[config.mk]
export PLATFORM = ihp-sg13g2
export DESIGN_NAME = bictr_rr_sched_flat
export DESIGN_NICKNAME = d
export VERILOG_FILES = /design/src/rtl/bictr_rr_sched_if.sv /design/src/rtl/bictr_rr_sched.sv /design/src/flat_wrapper.sv
export SDC_FILE = /design/constraint.sdc
export NUM_CORES = 1
export LEC_CHECK = 0
export BUFFER_PORTS_ARGS = -buffer_cell sg13g2_buf_2
export CAP_MARGIN = 5
export CORE_MARGIN = 24
export CORE_UTILIZATION = 53
export DETAILED_ROUTE_END_ITERATION = 7
export PLACE_DENSITY = 0.9
export SLEW_MARGIN = 10
export SYNTH_ARGS = -nofsm -noshare
export SYNTH_HDL_FRONTEND = slang
export SYNTH_SLANG_ARGS = --single-unit
[constraint.sdc]
create_clock -name clk -period 3.45 [get_ports clk]
set_input_delay 0.69 -clock clk [delete_from_list [all_inputs] [get_ports clk]]
set_output_delay 0.69 -clock clk [all_outputs]
set_load 0.1 [all_outputs]
[src/rtl/bictr_rr_sched_if.sv]
// Bundle of requester-side and counter-side signals for the round-robin counter scheduler.
// The master modport is the scheduler's view; slave is the view of the requesters plus the shared counter.
interface bictr_rr_sched_if #(
  parameter int NREQ  = 4,
  parameter int WIDTH = 4
);
  logic [NREQ-1:0]       req;
  logic [NREQ-1:0]       req_up;
  logic [NREQ*WIDTH-1:0] req_start;
  logic [NREQ*WIDTH-1:0] req_target;
  logic                  abort;
  logic [NREQ-1:0]       grant;
  logic [NREQ-1:0]       done;
  logic                  aborted;
  logic                  busy;
  logic [WIDTH-1:0]      ctr_data;
  logic                  ctr_load;
  logic                  ctr_up_dn;
  logic                  ctr_cen;
  logic [WIDTH-1:0]      ctr_count_to;
  logic                  ctr_tercnt;

  modport master (
    input  req, req_up, req_start, req_target, abort, ctr_tercnt,
    output grant, done, aborted, busy,
    output ctr_data, ctr_load, ctr_up_dn, ctr_cen, ctr_count_to
  );

  modport slave (
    output req, req_up, req_start, req_target, abort, ctr_tercnt,
    input  grant, done, aborted, busy,
    input  ctr_data, ctr_load, ctr_up_dn, ctr_cen, ctr_count_to
  );
endinterface

[src/rtl/bictr_rr_sched.sv]
// Round-robin scheduler granting one shared up/down counter to NREQ requesters, one
// counting run (start, target, direction) at a time, until the counter's terminal-count flag.
module bictr_rr_sched #(
  parameter int NREQ  = 4,
  parameter int WIDTH = 4
) (
  input logic              clk,
  input logic              reset,
  bictr_rr_sched_if.master bus
);
  localparam int PW = $clog2(NREQ);

  typedef enum logic [1:0] {
    S_IDLE = 2'b00,
    S_LOAD = 2'b01,
    S_RUN  = 2'b10,
    S_DONE = 2'b11
  } state_t;

  state_t            state_q, state_d;
  logic [NREQ-1:0]   grant_q, grant_d;
  logic [NREQ-1:0]   done_q, done_d;
  logic              aborted_q, aborted_d;
  logic              busy_q, busy_d;
  logic              load_q, load_d;
  logic              up_dn_q, up_dn_d;
  logic [WIDTH-1:0]  data_q, data_d;
  logic [WIDTH-1:0]  cto_q, cto_d;
  logic [PW-1:0]     ptr_q, ptr_d;
  logic [PW-1:0]     win_q, win_d;

  logic [PW:0]       pick_s;
  logic [PW-1:0]     pick_idx_s;

  // Returns {found, index}; walking from the lowest priority down lets the highest priority overwrite last.
  function automatic logic [PW:0] rr_pick(input logic [NREQ-1:0] r, input logic [PW-1:0] p);
    logic [PW:0]  res;
    logic [31:0]  k;
    res = '0;
    for (int i = NREQ; i >= 1; i--) begin
      k = (32'(p) + 32'(i)) % 32'(NREQ);
      if (r[k[PW-1:0]]) begin
        res = {1'b1, k[PW-1:0]};
      end
    end
    return res;
  endfunction

  assign pick_s     = rr_pick(bus.req, ptr_q);
  assign pick_idx_s = pick_s[PW-1:0];

  // Next-state and registered-output computation.
  always_comb begin
    state_d   = state_q;
    grant_d   = grant_q;
    done_d    = '0;
    aborted_d = 1'b0;
    busy_d    = busy_q;
    load_d    = 1'b0;
    up_dn_d   = up_dn_q;
    data_d    = data_q;
    cto_d     = cto_q;
    ptr_d     = ptr_q;
    win_d     = win_q;
    case (state_q)
      S_IDLE: begin
        if (pick_s[PW]) begin
          state_d = S_LOAD;
          grant_d = {{(NREQ-1){1'b0}}, 1'b1} << pick_idx_s;
          busy_d  = 1'b1;
          load_d  = 1'b1;
          win_d   = pick_idx_s;
          data_d  = bus.req_start[32'(pick_idx_s) * WIDTH +: WIDTH];
          cto_d   = bus.req_target[32'(pick_idx_s) * WIDTH +: WIDTH];
          up_dn_d = bus.req_up[pick_idx_s];
        end else begin
          busy_d = 1'b0;
        end
      end
      S_LOAD: begin
        if (bus.abort) begin
          state_d   = S_IDLE;
          grant_d   = '0;
          busy_d    = 1'b0;
          aborted_d = 1'b1;
          ptr_d     = win_q;
        end else begin
          state_d = S_RUN;
        end
      end
      S_RUN: begin
        // abort wins over a terminal count seen in the same cycle
        if (bus.abort) begin
          state_d   = S_IDLE;
          grant_d   = '0;
          busy_d    = 1'b0;
          aborted_d = 1'b1;
          ptr_d     = win_q;
        end else if (bus.ctr_tercnt) begin
          state_d = S_DONE;
          done_d  = grant_q;
        end else begin
          state_d = S_RUN;
        end
      end
      S_DONE: begin
        state_d = S_IDLE;
        grant_d = '0;
        busy_d  = 1'b0;
        ptr_d   = win_q;
      end
      default: begin
        state_d = S_IDLE;
        grant_d = '0;
        busy_d  = 1'b0;
      end
    endcase
  end

  // State and output registers.
  always_ff @(posedge clk or posedge reset) begin
    if (reset) begin
      state_q   <= S_IDLE;
      grant_q   <= '0;
      done_q    <= '0;
      aborted_q <= 1'b0;
      busy_q    <= 1'b0;
      load_q    <= 1'b0;
      up_dn_q   <= 1'b1;
      data_q    <= '0;
      cto_q     <= '0;
      ptr_q     <= PW'(NREQ - 1);
      win_q     <= '0;
    end else begin
      state_q   <= state_d;
      grant_q   <= grant_d;
      done_q    <= done_d;
      aborted_q <= aborted_d;
      busy_q    <= busy_d;
      load_q    <= load_d;
      up_dn_q   <= up_dn_d;
      data_q    <= data_d;
      cto_q     <= cto_d;
      ptr_q     <= ptr_d;
      win_q     <= win_d;
    end
  end

  assign bus.grant        = grant_q;
  assign bus.done         = done_q;
  assign bus.aborted      = aborted_q;
  assign bus.busy         = busy_q;
  assign bus.ctr_data     = data_q;
  assign bus.ctr_load     = load_q;
  assign bus.ctr_up_dn    = up_dn_q;
  assign bus.ctr_count_to = cto_q;
  // Combinational so the counter freezes on the target in the very cycle the flag appears.
  assign bus.ctr_cen      = (state_q == S_RUN) & ~bus.ctr_tercnt;
endmodule

[src/flat_wrapper.sv]
// flat-port wrapper written by rule: the top's interface ports become plain ports
module bictr_rr_sched_flat 
#(
  parameter int NREQ  = 4,
  parameter int WIDTH = 4
)
  (clk, reset, bus_req, bus_req_up, bus_req_start, bus_req_target, bus_abort, bus_ctr_tercnt, bus_grant, bus_done, bus_aborted, bus_busy, bus_ctr_data, bus_ctr_load, bus_ctr_up_dn, bus_ctr_cen, bus_ctr_count_to);
  bictr_rr_sched_if #(.NREQ(NREQ), .WIDTH(WIDTH)) bus_i ();
  input logic clk;
  input logic reset;
  input wire logic [$bits(bus_i.req)-1:0] bus_req;
  input wire logic [$bits(bus_i.req_up)-1:0] bus_req_up;
  input wire logic [$bits(bus_i.req_start)-1:0] bus_req_start;
  input wire logic [$bits(bus_i.req_target)-1:0] bus_req_target;
  input wire logic [$bits(bus_i.abort)-1:0] bus_abort;
  input wire logic [$bits(bus_i.ctr_tercnt)-1:0] bus_ctr_tercnt;
  output wire logic [$bits(bus_i.grant)-1:0] bus_grant;
  output wire logic [$bits(bus_i.done)-1:0] bus_done;
  output wire logic [$bits(bus_i.aborted)-1:0] bus_aborted;
  output wire logic [$bits(bus_i.busy)-1:0] bus_busy;
  output wire logic [$bits(bus_i.ctr_data)-1:0] bus_ctr_data;
  output wire logic [$bits(bus_i.ctr_load)-1:0] bus_ctr_load;
  output wire logic [$bits(bus_i.ctr_up_dn)-1:0] bus_ctr_up_dn;
  output wire logic [$bits(bus_i.ctr_cen)-1:0] bus_ctr_cen;
  output wire logic [$bits(bus_i.ctr_count_to)-1:0] bus_ctr_count_to;
  assign bus_i.req = bus_req;
  assign bus_i.req_up = bus_req_up;
  assign bus_i.req_start = bus_req_start;
  assign bus_i.req_target = bus_req_target;
  assign bus_i.abort = bus_abort;
  assign bus_i.ctr_tercnt = bus_ctr_tercnt;
  assign bus_grant = bus_i.grant;
  assign bus_done = bus_i.done;
  assign bus_aborted = bus_i.aborted;
  assign bus_busy = bus_i.busy;
  assign bus_ctr_data = bus_i.ctr_data;
  assign bus_ctr_load = bus_i.ctr_load;
  assign bus_ctr_up_dn = bus_i.ctr_up_dn;
  assign bus_ctr_cen = bus_i.ctr_cen;
  assign bus_ctr_count_to = bus_i.ctr_count_to;
  bictr_rr_sched #(.NREQ(NREQ), .WIDTH(WIDTH)) u_core (.clk(clk), .reset(reset), .bus(bus_i));
endmodule
==> out/qor.csv, run 1 <==
stage;metric;value;unit
yosys;Post-Syn Instances;153;
job;max_cap viols;0;
yosys;number of synthesized register bits;26;
outcome;outcome;complete, no violations;
yosys;Synth Net Count;197;
route;First-pass DRT Iterations;4;
sta;Layout Skew;0.004578;ns
sta;max-slew violations;0;
sta;max_slew headroom;85.43;%
clock_tree;Clock Path Buffers;2;
die;effective utilization at floorplan;57.86;%
cells_and_area;layout net count;276;
sta;measured slew at the worst slew-check pin;0.3652;ns
pwr;Static Leak;0.09662;uW
sta;max-fanout violation count;0;
place;DP Wirelength;5498;um
die;die area;13950;um^2
route;total routed wirelength;6360;um
global_route;GRT Overall Usage;6.241;%
sta;final setup TNS;0;ns
yosys;Synth warnings;1;
die;top-level I/O count;65;
sta;Final setup viols;0;
die;# rows;17;
route;total number of vias;1432;
place;placed cells;225;
cells_and_area;P&R area growth vs syn;26.81;%
clock_tree;CTS tree;built;
clock_tree;cts bufs inserted;5;
yosys;Syn Area/Cell;17.03;um^2
clock_tree;Clk Latency, worst-skew pair;0.19;ns
global_route;global-route wire length before repair;9655;um
cells_and_area;# diodes;0;
place;Post-DP Area;3221;um^2
sta;Fmax;0.5325;GHz
die;DIE WIDTH;118.1;um
setup_path;WS Path Type;in -> reg;
clock_tree;Sink Count;26;
yosys;Mapped Area;2605;um^2
hold_path;Hold Path Depth;1;
die;die height;118.1;um
route;DR vias/cell;6.172;
clock_tree;CTS clk-pin slew, worst paths;0.05;ns
global_route;number of antenna violations at the first check in global routing;0;
route;residual DRC count;0;
yosys;Synth cell types;31;
cells_and_area;share of post-route cells with drive strength above 1;34.05;%
global_route;number of global-route vias before repair;1469;
die;CORE AREA;4503;um^2
route;ANT nets after route;0;
place;port bufs;64;
clock_tree;hold-fix buffers at CTS;0;
yosys;sequential-to-total area share from yosys stat;48.90;%
clock_tree;clk root buf;buf_4;
setup_path;Crit Path Max Fanout;8;
die;TAP cells;0;
clock_tree;H-tree depth;2;
setup_path;crit end category;register;
clock_tree;postcts setup bufs;0;
global_route;largest net degree at the start of global routing;9;
global_route;total congestion overflow;0;
cells_and_area;final std cells w/o fill;232;
route;initial DRC count;145;
sta;final hold vios;0;
place;routability-driven placement congestion ratio;0.5819;
sta;RSZ-0062 raised after global routing;false;
setup_path;Reg2Reg Depth;7;
sta;final worst-path cycle share;54.43;%
setup_path;Req. time, crit path;3.50;ns
clock_tree;Post-CTS Resized;0;
route;DR WL/cell;27.41;um
setup_path;crit path launch type;input port;
sta;Tmin final;1.878;ns
setup_path;CP arrival;1.93;ns
pwr;Max IR drop VDD;2864;uV
pwr;PwrDens;446.6;nW/um^2
cells_and_area;final instance area;3304;um^2
hold_path;Hold Path Class;reg -> reg;
final timing paths:
| path | from | endpoint | slack [ns] |
|---|---|---|---|
| setup / recovery | bus_req[1] | u_core.bus.ctr_data[3] | 1.57 |
| hold / removal | u_core.win_q[1] | u_core.ptr_q[1] | 0.28 |
| setup reg to reg | u_core.ptr_q[1] | u_core.bus.ctr_data[3] | 1.91 |
| hold reg to reg | u_core.win_q[1] | u_core.ptr_q[1] | 0.28 |
| max in group asynchronous | reset | u_core.ptr_q[0] | 2.08 |
| min in group asynchronous | reset | u_core.bus.done[1] | 0.82 |
synthesized netlist by cell type:
library cell / number / area [um^2]
buf_8: 1 / 23.59
and2_1: 6 / 54.43
a221oi_1: 10 / 145.2
xnor2_1: 1 / 14.52
nand2_2: 3 / 32.66
nand2_1: 8 / 58.06
nand3b_1: 1 / 12.70
inv_1: 7 / 38.10
and3_1: 18 / 228.6
mux2_2: 1 / 19.96
nor2b_2: 1 / 12.70
nor2b_1: 1 / 9.072
nor2_2: 1 / 10.89
nor3_2: 1 / 16.33
nor4_2: 1 / 21.77
a22oi_1: 17 / 184.4
a21oi_1: 5 / 45.36
mux2_1: 1 / 18.14
or3_1: 2 / 25.40
buf_2: 4 / 36.29
nor4_1: 2 / 21.77
nand2b_2: 1 / 14.52
nand2b_1: 1 / 9.072
dfrbpq_1: 26 / 1274
a21o_1: 3 / 38.10
inv_2: 1 / 7.258
o21ai_1: 9 / 81.65
buf_1: 2 / 14.52
nor2_1: 15 / 108.9
or2_1: 2 / 18.14
nor3_1: 1 / 9.072
worst max-delay path, cell delays in order:
cell,delay (ns)
buf_2,0.08
nor2b_2,0.16
a21oi_1,0.06
o21ai_1,0.24
buf_1,0.22
buf_1,0.20
a22oi_1,0.13
a221oi_1,0.17
flip-flops by register name, indices dropped and copies added, names as in the netlist:
| register | count |
|---|---|
| u_core.win_q | 2 |
| u_core.ptr_q | 2 |
| u_core.bus.ctr_up_dn | 1 |
| u_core.bus.ctr_count_to | 4 |
| u_core.bus.busy | 1 |
| u_core.bus.grant | 4 |
| u_core.bus.ctr_data | 4 |
| u_core.bus.aborted | 1 |
| u_core.bus.ctr_load | 1 |
| u_core.state_q | 2 |
| u_core.bus.done | 4 |
cell families (layout without fill, tap and decap cells):
group,after synthesis,count (layout),share of synthesized area [%]
buf+inv,15,94,4.597
flops,26,26,48.90
compound gates,44,44,18.99
mux,2,2,1.463
xor+xnor,1,1,0.5572
simple gates,65,65,25.49
power by group:
group / switching (uW) / internal (uW)
combinational: 527 / 197
clock: 60.6 / 55.3
sequential: 54.5 / 582
total: 642 / 833
cells in the final DEF, fill, tap and decap left out, types with 2 or more instances in the layout:
cell / count
a22oi_1: 17
buf_2: 64
nand2_1: 8
or3_1: 2
a21o_1: 3
and2_1: 6
and3_1: 18
o21ai_1: 9
nor2_1: 15
nand2_2: 3
buf_4: 5
nor4_1: 2
a221oi_1: 10
a21oi_1: 5
dfrbpq_1: 26
inv_1: 9
or2_1: 2
buf_1: 15
stage by stage:
step	util [%]	setup slack [ns]	total power (uW)	hold slack (ns)
6_report	73.37	1.572	1476	0.2764
3_3_place_gp	71.51	1.518	1345	0.2559
2_1_floorplan	-	1.465	1202	0.2466
5_1_grt	73.37	1.493	1551	0.2851
3_5_place_dp	71.51	1.381	1366	0.2595
4_1_cts	73.37	1.603	1480	0.2768
final cells by class:
type                       count  area, um^2
sequential                    26        1274
multi-input combinational    112        1212
fill                         212        1199
timing repair buffer          79       689.5
clock buffer                   5       72.58
inverter                       8       45.36
clock inverter                 2       10.89
metal layers:
| metal | global-route usage, % | vias to the layer above | wire length [um] |
|---|---|---|---|
| Metal1 | - | 740 | - |
| Metal3 | 11.00 | 29 | 3213 |
| Metal2 | 14.30 | 663 | 3045 |
| Metal4 | 0 | 0 | 101 |
| Metal5 | 0 | - | 0 |
Power figures use the tool's default switching activity.
==> run 2: changes to the inputs <==
--- a/config.mk
+++ b/config.mk
@@ -8,9 +8,9 @@
 export BUFFER_PORTS_ARGS = -buffer_cell sg13g2_buf_2
 export CAP_MARGIN = 5
 export CORE_MARGIN = 24
-export CORE_UTILIZATION = 53
+export CORE_UTILIZATION = 49
 export DETAILED_ROUTE_END_ITERATION = 7
-export PLACE_DENSITY = 0.9
+export PLACE_DENSITY = 0.85
 export SLEW_MARGIN = 10
 export SYNTH_ARGS = -nofsm -noshare
 export SYNTH_HDL_FRONTEND = slang
==> constraint.sdc (replaced) <==
create_clock -name clk -period 1.8 [get_ports clk]
set_input_delay 0.36 -clock clk [delete_from_list [all_inputs] [get_ports clk]]
set_output_delay 0.36 -clock clk [all_outputs]
set_load 0.1 [all_outputs]
==> run 2 against run 1 <==
  * Setup slack lost 1.2 ns
  * Clock power grew 92%
  * First-iteration DRC count shrank 9.7%
  * Worst hold slack gained 0.0033 ns
  * Global-route usage shrank 0.10 points
  * Critical endpoint is now u_core.bus.ctr_data[0]
==> out/qor.csv, run 2 (synthesis gave the netlist of run 1 again) <==
stage;metric;value;unit;change
outcome;outcome;complete, no violations;;unchanged
clock_tree;H-tree depth;2;;unchanged
route;First-pass DRT Iterations;4;;unchanged
global_route;GRT Overall Usage;6.137;%;was 6.241%
route;total number of vias;1450;;was 1,432
cells_and_area;most common cell after layout, fill and taps aside;buf_2;;unchanged
sta;final setup TNS;0;ns;unchanged
clock_tree;postcts setup bufs;0;;unchanged
job;max_cap viols;0;;unchanged
die;effective utilization at floorplan;52.83;%;was 57.86%
sta;Fmax;0.7197;GHz;
pwr;Static Leak;0.1260;uW;was 0.09662 uW
setup_path;Req. time, crit path;1.85;ns;was 3.50 ns
place;DP Wirelength;5516;um;was 5498 um
cells_and_area;final std cells w/o fill;232;;unchanged
sta;Tmin final;1.390;ns;
cells_and_area;P&R area growth vs syn;26.88;%;was 26.81%
sta;final worst-path cycle share;77.20;%;
sta;max-slew violations;0;;unchanged
sta;measured slew at the worst slew-check pin;0.3560;ns;was 0.3652 ns
setup_path;worst path cell trace;buf_2 > nor2b_2 > a21oi_1 > o21ai_1 > buf_1 > a22oi_1 > a221oi_1;;was buf_2 > nor2b_2 > a21oi_1 > o21ai_1 > buf_1 > buf_1 > a22oi_1 > a221oi_1
global_route;number of global-route vias before repair;1497;;was 1,469
global_route;number of antenna violations at the first check in global routing;0;;unchanged
clock_tree;clk root buf;buf_4;;unchanged
sta;Layout Skew;0.004311;ns;was 0.004578 ns
clock_tree;hold-fix buffers at CTS;0;;unchanged
setup_path;crit end category;register;;unchanged
sta;Final setup viols;0;;unchanged
cells_and_area;share of post-route cells with drive strength above 1;34.48;%;was 34.05%
setup_path;max incr delay on CP;0.28;ns;was 0.24 ns
pwr;PwrDens;857.8;nW/um^2;was 446.6 nW/um^2
sta;max-fanout violation count;0;;unchanged
setup_path;Crit Path Max Fanout;8;;unchanged
cells_and_area;commonest cells after routing, fill and taps aside;buf_2 (65), dfrbpq_1 (26), and3_1 (18);;was buf_2 (64), dfrbpq_1 (26), and3_1 (18)
clock_tree;CTS tree;built;;unchanged
cells_and_area;Filler Cell Count;230;;was 212
die;TAP cells;0;;unchanged
die;die height;120.9;um;was 118.1 um
setup_path;CP arrival;1.44;ns;was 1.93 ns
clock_tree;Clk Latency, worst-skew pair;0.19;ns;about the same
global_route;total congestion overflow;0;;unchanged
setup_path;family with the most delay on the worst path;compound AO/OA/AOI/OAI gates;;unchanged
place;routability-driven placement congestion ratio;0.5892;;was 0.5819
clock_tree;cts bufs inserted;5;;unchanged
place;placed cells;225;;unchanged
global_route;global-route wire length before repair;9784;um;was 9655 um
setup_path;CP max stage cell;o21ai_1;;unchanged
setup_path;WS Path Type;in -> reg;;unchanged
route;DR vias/cell;6.250;;was 6.172
setup_path;crit path launch type;input port;;unchanged
die;top-level I/O count;65;;unchanged
die;die area;14620;um^2;was 13,950 um^2
cells_and_area;layout net count;276;;unchanged
hold_path;Hold Path Class;reg -> reg;;unchanged
route;DR WL/cell;27.75;um;was 27.41 um
clock_tree;Post-CTS Resized;0;;unchanged
route;initial DRC count;131;;was 145
sta;RSZ-0062 raised after global routing;false;;unchanged
place;port bufs;64;;unchanged
cells_and_area;sequential cell area;1274;um^2;unchanged
clock_tree;CTS clk-pin slew, worst paths;0.05;ns;about the same
global_route;largest net degree at the start of global routing;9;;unchanged
cells_and_area;area of the multi-input gates;1212;um^2;unchanged
die;DIE WIDTH;120.9;um;was 118.1 um
clock_tree;Sink Count;26;;unchanged
sta;max_slew headroom;85.80;%;was 85.43%
route;residual DRC count;0;;unchanged
clock_tree;Clock Path Buffers;2;;unchanged
route;ANT nets after route;0;;unchanged
route;total routed wirelength;6437;um;was 6360 um
die;CORE AREA;4932;um^2;was 4503 um^2
setup_path;WP buf/inv;2;;was 3
cells_and_area;# diodes;0;;unchanged
die;# rows;18;;was 17
pwr;Max IR drop VDD;7050;uV;was 2864 uV
sta;final hold vios;0;;unchanged
[run 2: cell types whose count changed in the layout (fill, tap and decap cells not counted)]
cell / before / now
buf_1: 15 / 14
buf_2: 64 / 65
[run 2: power breakdown]
group          switching (uW)  internal (uW)  total (uW)
clock network             117            106         223
logic                    1010            382        1390
registers                 105           1110        1220
total                    1230           1600        2840
[run 2: worst paths after layout]
| check | cells after the start | slack [ns] | to | startpoint |
|---|---|---|---|---|
| worst max-delay path | 7 | 0.41 | u_core.bus.ctr_data[0] | bus_req[1] |
| worst min-delay path | 1 | 0.28 | u_core.ptr_q[1] | u_core.win_q[1] |
| worst min register to register | 1 | 0.28 | u_core.ptr_q[1] | u_core.win_q[1] |
| max in group asynchronous | 3 | 1.08 | u_core.bus.done[1] | reset |
| min in group asynchronous | 2 | 0.43 | u_core.bus.ctr_load | reset |
| worst max register to register | 6 | 0.41 | u_core.bus.ctr_data[0] | u_core.ptr_q[1] |
[run 2: layer usage]
layer   track usage, %  wire length, um
Metal2           13.84             3004
Metal3           10.99             3312
Metal4               0              120
Metal5               0                0
[run 2: through the flow]
stage / util, % / power (uW) / hold slack (ns) / area (um^2) / worst slack (ns)
2_1_floorplan: - / 2304 / 0.2466 / 2605 / 0.4746
3_3_place_gp: 65.34 / 2582 / 0.2598 / 3222 / 0.3278
3_5_place_dp: 65.34 / 2620 / 0.2644 / 3222 / 0.2334
4_1_cts: 67.03 / 2844 / 0.2793 / 3306 / 0.4166
5_1_grt: 67.03 / 2973 / 0.2915 / 3306 / 0.2852
6_report: 67.03 / 2836 / 0.2797 / 3306 / 0.4105
[run 2: layout make-up]
class / count / area share [%]
repair buffers: 79 / 20.91
clock buffers: 5 / 2.195
flip-flops and latches: 26 / 38.53
inverters: 8 / 1.372
clock inverters: 2 / 0.3293
multi-input cells: 112 / 36.66
